===== config.mk =====
export PLATFORM = ihp-sg13g2
export DESIGN_NAME = mpt_mem_stage
export DESIGN_NICKNAME = d
export VERILOG_FILES = /design/src/rtl/mpt_mem_stage.sv
export SDC_FILE = /design/constraint.sdc
export NUM_CORES = 1
export LEC_CHECK = 0
export BUFFER_PORTS_ARGS = -buffer_cell sg13g2_buf_4
export CORE_MARGIN = 20
export CORE_UTILIZATION = 48
export CTS_BUF_LIST = sg13g2_buf_4 sg13g2_buf_8
export DETAILED_ROUTE_END_ITERATION = 12
export GPL_ROUTABILITY_DRIVEN = 0
export PLACE_DENSITY = 0.8
export SLEW_MARGIN = 20
export SYNTH_ARGS = -nofsm -noshare
export SYNTH_HDL_FRONTEND = slang
export SYNTH_SLANG_ARGS = --single-unit
export TNS_END_PERCENT = 20

===== constraint.sdc =====
create_clock -name clk_i -period 1.6 [get_ports clk_i]
set_input_delay 0.08 -clock clk_i [delete_from_list [all_inputs] [get_ports clk_i]]
set_output_delay 0.08 -clock clk_i [all_outputs]
set_load 0.02 [all_outputs]

===== src/rtl/mpt_mem_stage.sv =====
// MPT walk memory stage: fetches one MPTE per accepted transaction, returns it
// downstream and posts a best-effort update back to the forwarding buffer.
module mpt_mem_stage #(
  parameter int unsigned TRANSACTION_DATA_WIDTH = 32,
  parameter int unsigned ADDR_WIDTH             = 32,
  parameter int unsigned MPTE_WIDTH             = 64,
  parameter int unsigned TIMEOUT_CYCLES         = 255
) (
  input  logic                              clk_i,
  input  logic                              rst_ni,
  input  logic                              flush_i,
  input  logic                              fb_slave_stage_valid_i,
  output logic                              fb_slave_stage_ready_o,
  input  logic [TRANSACTION_DATA_WIDTH-1:0] fb_slave_stage_data_i,
  output logic                              out_master_stage_valid_o,
  input  logic                              out_master_stage_ready_i,
  output logic [TRANSACTION_DATA_WIDTH-1:0] out_master_stage_data_o,
  output logic [MPTE_WIDTH-1:0]             out_mpte_o,
  output logic                              out_err_o,
  output logic                              out_timeout_o,
  output logic                              fb_update_valid_o,
  input  logic                              fb_update_ready_i,
  output logic [TRANSACTION_DATA_WIDTH-1:0] fb_update_data_o,
  output logic                              mem_req_valid_o,
  input  logic                              mem_req_ready_i,
  output logic [ADDR_WIDTH-1:0]             mem_req_addr_o,
  input  logic                              mem_rsp_valid_i,
  input  logic [MPTE_WIDTH-1:0]             mem_rsp_data_i,
  input  logic                              mem_rsp_err_i
);

  localparam int unsigned CW = $clog2(TIMEOUT_CYCLES + 1);
  localparam logic [CW-1:0] CNT_MAX  = CW'(TIMEOUT_CYCLES);
  localparam logic [CW-1:0] CNT_LAST = CW'(TIMEOUT_CYCLES - 1);

  typedef enum logic [2:0] {IDLE, REQ, WAIT, RESP, DRAIN} state_e;

  state_e                            state_q, state_d;
  logic [TRANSACTION_DATA_WIDTH-1:0] payload_q, payload_d;
  logic [CW-1:0]                     cnt_q, cnt_d;
  logic [MPTE_WIDTH-1:0]             mpte_q, mpte_d;
  logic                              err_q, err_d;
  logic                              to_q, to_d;
  logic                              upd_q, upd_d;
  logic [CW-1:0]                     cnt_inc;
  logic                              expired;

  // The update is only a hint, so its ready never influences the stage.
  logic unused_fb_update_ready;
  assign unused_fb_update_ready = fb_update_ready_i;

  assign cnt_inc = (cnt_q == CNT_MAX) ? cnt_q : cnt_q + 1'b1;
  assign expired = (cnt_q >= CNT_LAST);

  always_comb begin
    state_d   = state_q;
    payload_d = payload_q;
    cnt_d     = cnt_q;
    mpte_d    = mpte_q;
    err_d     = err_q;
    to_d      = to_q;
    upd_d     = 1'b0;
    unique case (state_q)
      IDLE: begin
        if (!flush_i && fb_slave_stage_valid_i) begin
          payload_d = fb_slave_stage_data_i;
          mpte_d    = '0;
          err_d     = 1'b0;
          to_d      = 1'b0;
          state_d   = REQ;
        end
      end
      REQ: begin
        if (flush_i) begin
          state_d = IDLE;
        end else if (mem_req_ready_i) begin
          cnt_d   = '0;
          state_d = WAIT;
        end
      end
      WAIT: begin
        cnt_d = cnt_inc;
        if (flush_i) begin
          state_d = DRAIN;
        end else if (mem_rsp_valid_i) begin
          // A response in the expiry cycle takes precedence over the timeout.
          mpte_d  = mem_rsp_err_i ? '0 : mem_rsp_data_i;
          err_d   = mem_rsp_err_i;
          to_d    = 1'b0;
          upd_d   = !mem_rsp_err_i;
          state_d = RESP;
        end else if (expired) begin
          mpte_d  = '0;
          err_d   = 1'b1;
          to_d    = 1'b1;
          state_d = RESP;
        end
      end
      RESP: begin
        if (flush_i || out_master_stage_ready_i) state_d = IDLE;
      end
      DRAIN: begin
        cnt_d = cnt_inc;
        if (mem_rsp_valid_i || expired) state_d = IDLE;
      end
      default: state_d = IDLE;
    endcase
  end

  always_ff @(posedge clk_i or negedge rst_ni) begin
    if (!rst_ni) begin
      state_q   <= IDLE;
      payload_q <= '0;
      cnt_q     <= '0;
      mpte_q    <= '0;
      err_q     <= 1'b0;
      to_q      <= 1'b0;
      upd_q     <= 1'b0;
    end else begin
      state_q   <= state_d;
      payload_q <= payload_d;
      cnt_q     <= cnt_d;
      mpte_q    <= mpte_d;
      err_q     <= err_d;
      to_q      <= to_d;
      upd_q     <= upd_d;
    end
  end

  assign fb_slave_stage_ready_o   = (state_q == IDLE) && !flush_i;
  assign mem_req_valid_o          = (state_q == REQ) && !flush_i;
  assign mem_req_addr_o           = payload_q[ADDR_WIDTH-1:0];
  assign out_master_stage_valid_o = (state_q == RESP) && !flush_i;
  assign out_master_stage_data_o  = payload_q;
  assign out_mpte_o               = mpte_q;
  assign out_err_o                = err_q;
  assign out_timeout_o            = to_q;
  assign fb_update_valid_o        = upd_q && !flush_i;
  assign fb_update_data_o         = payload_q;

endmodule

==> results of run 1 <==
-- power breakdown --
part           internal, uW  switching, uW  total [uW]
sequential             4650            483        5130
combinational          2140           2070        4210
clock                   759            649        1410
total                  7550           3210       10800
-- cell type report --
type / count / area [um^2]
Timing Repair Buffer: 444 / 6150
Sequential cell: 110 / 5390
Fill cell: 610 / 3300
Multi-Input combinational cell: 234 / 2480
Clock buffer: 17 / 392
Inverter: 69 / 376
Clock inverter: 2 / 10.9
-- path summary, 6_finish.rpt --
check                            endpoint      from  depth (start not counted)  slack, ps
setup / recovery            out_mpte_o[5]  cnt_q[6]                          8        100
hold / removal              out_timeout_o   flush_i                          4         20
setup reg to reg            out_mpte_o[5]  cnt_q[6]                          8        100
hold reg to reg                  cnt_q[7]  cnt_q[7]                          1        300
max in group asynchronous  out_mpte_o[13]    rst_ni                          5        740
min in group asynchronous  out_mpte_o[56]    rst_ni                          2        310
-- repair_timing --
item / in CTS / in global routing
hold buffers: 99 / 0
endpoints found under the setup margin: 0 / 12
gates resized for setup: 0 / 4
hold endpoints to repair: 101 / 0
-- cell usage in the layout, fill, tap and decap left out, types with 9 or more instances in the layout --
cell and count:
nand2b_1 9, o21ai_1 74, nand3_1 70, buf_4 272
dlygate4sd3_1 99, buf_1 63, buf_8 19, inv_1 71
dfrbpq_1 110, mux2_1 34
-- worst max-delay path: stages (launching register included) --
cell and delay, ps:
dfrbpq_1 230, nand4_1 160, or2_1 170, a22oi_1 170, buf_8 130, buf_8 80, buf_1 150, nand3_1 150
o21ai_1 100
-- kinds of logic after synthesis --
logic type	share of synthesized area [%]
flops	59.6
buf+inv	13.0
compound gates	9.21
simple gates	11.3
mux	6.82
-- metrics by stage --
step                      util, %  hold slack, ps
final                        81.8            18.1
after global routing         81.8            8.25
after CTS                    81.7            5.63
after detailed placement     70.5             247
after global placement       70.5             244
after floorplan                 -             177
-- flip-flops by register name (all words and copies together), names as in the netlist --
register / cells
upd_q: 1
out_mpte_o: 64
out_err_o: 1
cnt_q: 8
state_q: 3
out_timeout_o: 1
fb_update_data_o: 32
-- per-layer routing --
metal	vias up	part of all wire (%)
Metal1	2450	-
Metal2	2337	58
Metal3	195	36
Metal4	0	6.2
Metal5	-	0
==> results.ini, run 1 <==
[route]
drtIter0Drc = 253
wl_metal2_um = 16200
antenna_left = 0
drt-total-wl_um = 27900
viasPerCell = 5.69
metal3WireLength_um = 10000
wl_per_cell_um = 31.9
firstDrtPassIters = 4
drc_errors = 0
vias = 4982
metal4WireLength_um = 1730

[timing]
fmax_mhz = 668
fin_ws_ps = 102
period_share_pct = 93.6
rsz0062_at_grt = false
drv_fanout = 1
maxSlewViolCount = 0
tns_ps = 0
setup_violations = 0
tightest_slew_ps = 313
clock_skew_ps = 7.46
period_minus_slack_ps = 1500
max_slew_margin_pct = 87.5
hold_viol_final = 0

[synth]
synth_cell_types = 26
yosys.area.top_type = dfrbpq_1
yosysSeqAreaShare_pct = 59.6
syn_inst = 505
synth_top_area_share_pct = 59.6
synth.most_common_cell = dfrbpq_1
ys_top_cells_by_area = dfrbpq_1, o21ai_1, nand3_1
ys_warn_count = 1
ys.flop_type = dfrbpq_1
avgSynthCellArea_um2 = 17.9
synth_area_mm2 = 0.00904
ys_ff_latch = 110
synth_common_cells = dfrbpq_1, o21ai_1, nand3_1, buf_1, inv_1
syn_nets = 610

[setup_path]
cp.required_ps = 1780
crit_fanout = 8
arrival_ps = 1680
crit_type = register to register
crit_path_start_kind = register
worst_setup_path_end_kind = register

[global_routing]
grt_max_degree = 17
track_usage_pct = 11.8
grt_overflow = 0
antenna_found_initial = 0
grt_use_metal3_pct = 14.6
use_metal4_pct = 0.973
grt_first_pass_wirelength_um = 40300
grt.busiest_layer = Metal2
grt_pass1_vias = 5043
grt_use_metal2_pct = 34.2

[cts]
clk_pin_slew_ps = 40
cts_tree = built
clk_path_buf_depth = 2
cts_max_level = 4
cts_setup_buffers = 0
clkLatencyLatePin_ps = 340
cts_root_buffer = buf_4
cts_buffers = 17
cts_sinks = 110

[outcome]
status = finished with violations
failed_checks = fanout limit

[finish]
layout-drive-gt1-share_pct = 34.5
final_area_mm2 = 0.0148
fin_cells = 876
antenna_cells = 0
final_nets = 981
area_growth_pct = 63.7

[power_and_ir_drop]
power_uw = 10800
p_leak_uw = 0.380
irDropWorstVdd_uv = 7850
p_per_area_mw_per_mm2 = 727

[hold_path]
hp-class = input port to register

[floorplanning]
die_y_um = 177
taps = 0
num_io_pins = 271
start_util_pct = 49.9
die_area_mm2 = 0.0314
coreArea_mm2 = 0.0181
chipWidth_um = 177
rows = 35

[placed_design]
placed_cell_area_mm2 = 0.0128
dpl.hpwl_um = 19600
dp.cells = 758
io_buffers = 269
post-place-ws_ps = 142

[job]
cap_viol_max_count = 0

No activity file was read; power rests on OpenSTA's default activity.
==> run 2, diff against run 1 <==
==> constraint.sdc (replaced) <==
create_clock -name clk_i -period 1.7 [get_ports clk_i]
set_input_delay 0.085 -clock clk_i [delete_from_list [all_inputs] [get_ports clk_i]]
set_output_delay 0.085 -clock clk_i [all_outputs]
set_load 0.02 [all_outputs]
==> results.ini, run 2 (synthesis results as in run 1) <==
[outcome]
status = finished with violations
failed_checks = fanout limit

[timing]
period_share_pct = 88.2
clock_skew_ps = 5.40
fmax_mhz = 667
tightest_slew_ps = 291
hold_viol_final = 0
period_minus_slack_ps = 1500
max_slew_margin_pct = 88.4
setup_violations = 0
rsz0062_at_grt = false
drv_fanout = 1
maxSlewViolCount = 0
tns_ps = 0
fin_ws_ps = 201

[setup_path]
crit_fanout = 8
cp_top_family = simple AND/OR/NAND/NOR gates
ff2ff_setup_slack_ps = 200
crit_chain = nor2_1 -> nand2_1 -> nor2_1 -> buf_2 -> buf_1 -> nand3_1 -> o21ai_1
arrival_ps = 1700
cp_slowest_cell = dfrbpq_1
cp.required_ps = 1900
cp_slowest_stage_delay_ps = 230
worst_setup_path_end_kind = register
crit_path_start_kind = register
crit_type = register to register
cp_num_buf_inv = 2
cpMostUsedCell = nor2_1

[finish]
final_nets = 975
fin_cells = 870
largest_reg_flops = 64
layout_commonest_cell = buf_4
most-common-layout-cells = buf_4, dfrbpq_1, dlygate4sd3_1
final_area_mm2 = 0.0147
antenna_cells = 0
area_growth_pct = 62.6
layout-drive-gt1-share_pct = 34.0

[power_and_ir_drop]
irDropWorstVdd_uv = 7950
p_comb_share_pct = 38.7
seq_power_share_pct = 48.1
p_per_area_mw_per_mm2 = 684
pwr-share-clk_pct = 13.1
power.switching_uw = 3020
p_leak_uw = 0.392
intPower_uw = 7040
swShare_pct = 30.0

[cts]
cts_sinks = 110
cts_buffers = 17
cts_max_level = 4
cts_tree = built
cts_root_buffer = buf_4
cts_resized = 0
clk_path_buf_depth = 2
clkLatencyLatePin_ps = 340
clk_pin_slew_ps = 40

[global_routing]
grt.busiest_layer = Metal2
use_metal4_pct = 0.624
grt_first_pass_wirelength_um = 40400
grt_overflow = 0
antenna_found_initial = 0
grt_pass1_vias = 4968
grt_use_metal3_pct = 14.6
track_usage_pct = 11.8
grt_max_degree = 17
grt_use_metal2_pct = 34.4

[placed_design]
placed_cell_area_mm2 = 0.0127
dp.cells = 750
io_buffers = 269
post-place-ws_ps = 182
dpl.hpwl_um = 19800

[route]
drt-total-wl_um = 27800
antenna_left = 0
firstDrtPassIters = 4
vias = 4927
viasPerCell = 5.66
drtIter0Drc = 255
wl_per_cell_um = 31.9
drc_errors = 0

[hold_path]
hp-class = input port to register

[floorplanning]
rows = 35
start_util_pct = 49.9
die_y_um = 177
num_io_pins = 271
taps = 0
die_area_mm2 = 0.0314
coreArea_mm2 = 0.0181
chipWidth_um = 177

[job]
cap_viol_max_count = 0

## run 2: timing repair
| action | in CTS | in global routing |
|---|---|---|
| setup buffers | 0 | 1 |
| endpoints found under the setup margin | 0 | 18 |
| hold endpoints to repair | 102 | 0 |
| hold buffers | 100 | 0 |
## run 2: per-stage QoR
step | utilization [%] | total power [uW] | hold slack [ps]
detailed placement | 69.9 | 8520 | 252
global route | 81.2 | 10400 | 27.0
finish | 81.2 | 10100 | 49.1
floorplan | - | 6760 | 182
global placement | 69.9 | 8430 | 248
CTS | 81.1 | 10000 | 30.8
## run 2: layer usage
layer	wire length [um]	part of all wire (%)
Metal2	16600	60
Metal3	10200	37
Metal4	1030	3.7
Metal5	25	0.090
## run 2: final cells by class
type | count | area [um^2]
clock inverter | 2 | 10.9
multi-input combinational | 234 | 2470
sequential | 110 | 5390
fill | 575 | 3400
clock buffer | 17 | 392
inverter | 69 | 376
timing repair buffer | 438 | 6060
## run 2: power groups by stage
| stage | clock network [uW] | registers, uW | logic (uW) |
|---|---|---|---|
| finish | 1320 | 4840 | 3900 |
| detailed placement | 0 | 4860 | 3660 |
| floorplan | 0 | 4980 | 1790 |
| CTS | 1330 | 4830 | 3840 |
| global route | 1420 | 4910 | 4110 |
| global placement | 0 | 4820 | 3600 |
## run 2: final timing paths
kind / start / endpoint / depth (start not counted)
max in group asynchronous: rst_ni / out_mpte_o[15] / 5
max reg2reg: state_q[0] / out_mpte_o[63] / 7
min reg2reg: cnt_q[7] / cnt_q[7] / 1
min in group asynchronous: rst_ni / out_mpte_o[57] / 2
max: state_q[0] / out_mpte_o[63] / 7
min: mem_req_ready_i / state_q[0] / 3
## run 2: worst reg2reg max path, stage delays in order (launching register included)
cell,delay (ps)
dfrbpq_1,230
nor2_1,170
nand2_1,120
nor2_1,220
buf_2,200
buf_1,200
nand3_1,150
o21ai_1,70
==> run 3, diff against run 2 <==
--- a/config.mk
+++ b/config.mk
@@ -12,6 +12,7 @@
 export DETAILED_ROUTE_END_ITERATION = 12
 export GPL_ROUTABILITY_DRIVEN = 0
 export PLACE_DENSITY = 0.8
+export RECOVER_POWER = 100
 export SLEW_MARGIN = 20
 export SYNTH_ARGS = -nofsm -noshare
 export SYNTH_HDL_FRONTEND = slang
==> results.ini, run 3 (synthesis results as in run 1) <==
[outcome]
status = finished with violations
failed_checks = fanout limit

[timing]
rsz0062_at_grt = false
hold_viol_final = 0
maxSlewViolCount = 0
period_minus_slack_ps = 1510
setup_violations = 0
worst_hold_slack_ps = 46.7
tns_ps = 0
tightest_slew_ps = 287
period_share_pct = 89.0
fmax_mhz = 661
max_slew_margin_pct = 88.6
drv_fanout = 1
clock_skew_ps = 7.03

[route]
antenna_left = 0
wl_per_cell_um = 31.9
viasPerCell = 5.68
metal3WireLength_um = 10100
routed.top_layer = Metal4
firstDrtPassIters = 5
metal4WireLength_um = 1230
drt-total-wl_um = 27800
drtIter0Drc = 283
drc_errors = 0
vias = 4944
wl_metal2_um = 16400

[hold_path]
holdPathStages = 3
hp-class = input port to register
worstHoldStart = mem_req_ready_i

[setup_path]
reg2reg_depth = 8
crit_fanout = 8
crit_type = register to register
startpoint = state_q[0]
ff2ff_setup_slack_ps = 190
crit_path_start_kind = register
arrival_ps = 1720
worst_setup_path_end_kind = register
cp.required_ps = 1910
rr_startpoint = state_q[0]

[power_and_ir_drop]
p_per_area_mw_per_mm2 = 683
p_leak_uw = 0.418
irDropWorstVdd_uv = 6080
power_uw = 9200

[finish]
final_nets = 975
antenna_cells = 0
area_growth_pct = 49.1
final_area_mm2 = 0.0135
layout-drive-gt1-share_pct = 14.5
most-common-layout-cells = buf_1, dfrbpq_1, buf_4
largest_reg_flops = 64
postLayoutCoreUtil_pct = 74.5
layout_commonest_cell = buf_1

[placed_design]
io_buffers = 269
dpl.hpwl_um = 19800
placed_cell_area_mm2 = 0.0127

[cts]
clk_path_buf_depth = 2
cts_root_buffer = buf_4
clkLatencyLatePin_ps = 340
cts_sinks = 110
clk_pin_slew_ps = 40
cts_buffers = 17
cts_tree = built
cts_max_level = 4
cts_resized = 0

[global_routing]
grt_max_degree = 17
grt_first_pass_wirelength_um = 40400
grt_pass1_vias = 4968
track_usage_pct = 11.8
grt_overflow = 0
antenna_found_initial = 0

[floorplanning]
coreArea_mm2 = 0.0181
die_y_um = 177
die_area_mm2 = 0.0314
start_util_pct = 49.9
num_io_pins = 271
chipWidth_um = 177
taps = 0
rows = 35

[job]
cap_viol_max_count = 0

run 3: cell count changes in the layout (fill, tap and decap cells not counted):
cell / change
nor3_1: +1
buf_4: -167
nor3_2: -1
buf_1: +169
buf_2: -2
run 3: metal layers:
layer,global-route usage [%],up-vias
Metal4,0.624,0
Metal5,0,-
Metal2,34.4,2341
Metal1,-,2435
Metal3,14.6,168
run 3: worst max-delay path: stages, from the launching register on:
cell and delay, ps:
dfrbpq_1 230, nor3_1 190, nand3b_1 140, a22oi_1 120, buf_4 140, buf_1 170, buf_1 200, nand3_1 130
o21ai_1 60
run 3: area by class of cell:
class / instances / area [um^2]
clock inverters: 2 / 10.9
inverters: 69 / 376
repair buffers: 438 / 4840
multi-input cells: 234 / 2470
fillers: 731 / 4620
flip-flops and latches: 110 / 5390
clock buffers: 17 / 392
run 3: through the flow:
stage | instances | setup WS (ps)
3_3_place_gp | 750 | 240
2_1_floorplan | 505 | 456
3_5_place_dp | 750 | 182
6_report | 870 | 188
5_1_grt | 870 | 13.4
4_1_cts | 869 | 141
run 3: timing repair:
item                                    CTS  global route
setup buffers                             0             1
hold buffers                            100             0
hold endpoints to repair                102             0
endpoints found under the setup margin    0            18
run 3: where the power goes:
part	internal [uW]	switching, uW
Combinational	1160	1950
Sequential	4380	389
Clock	715	610
Total	6250	2950
run 3: worst paths after layout:
check	end
max in group asynchronous	out_mpte_o[15]
min in group asynchronous	out_mpte_o[57]
min	state_q[0]
min reg2reg	out_mpte_o[49]
max	out_mpte_o[18]
max reg2reg	out_mpte_o[18]
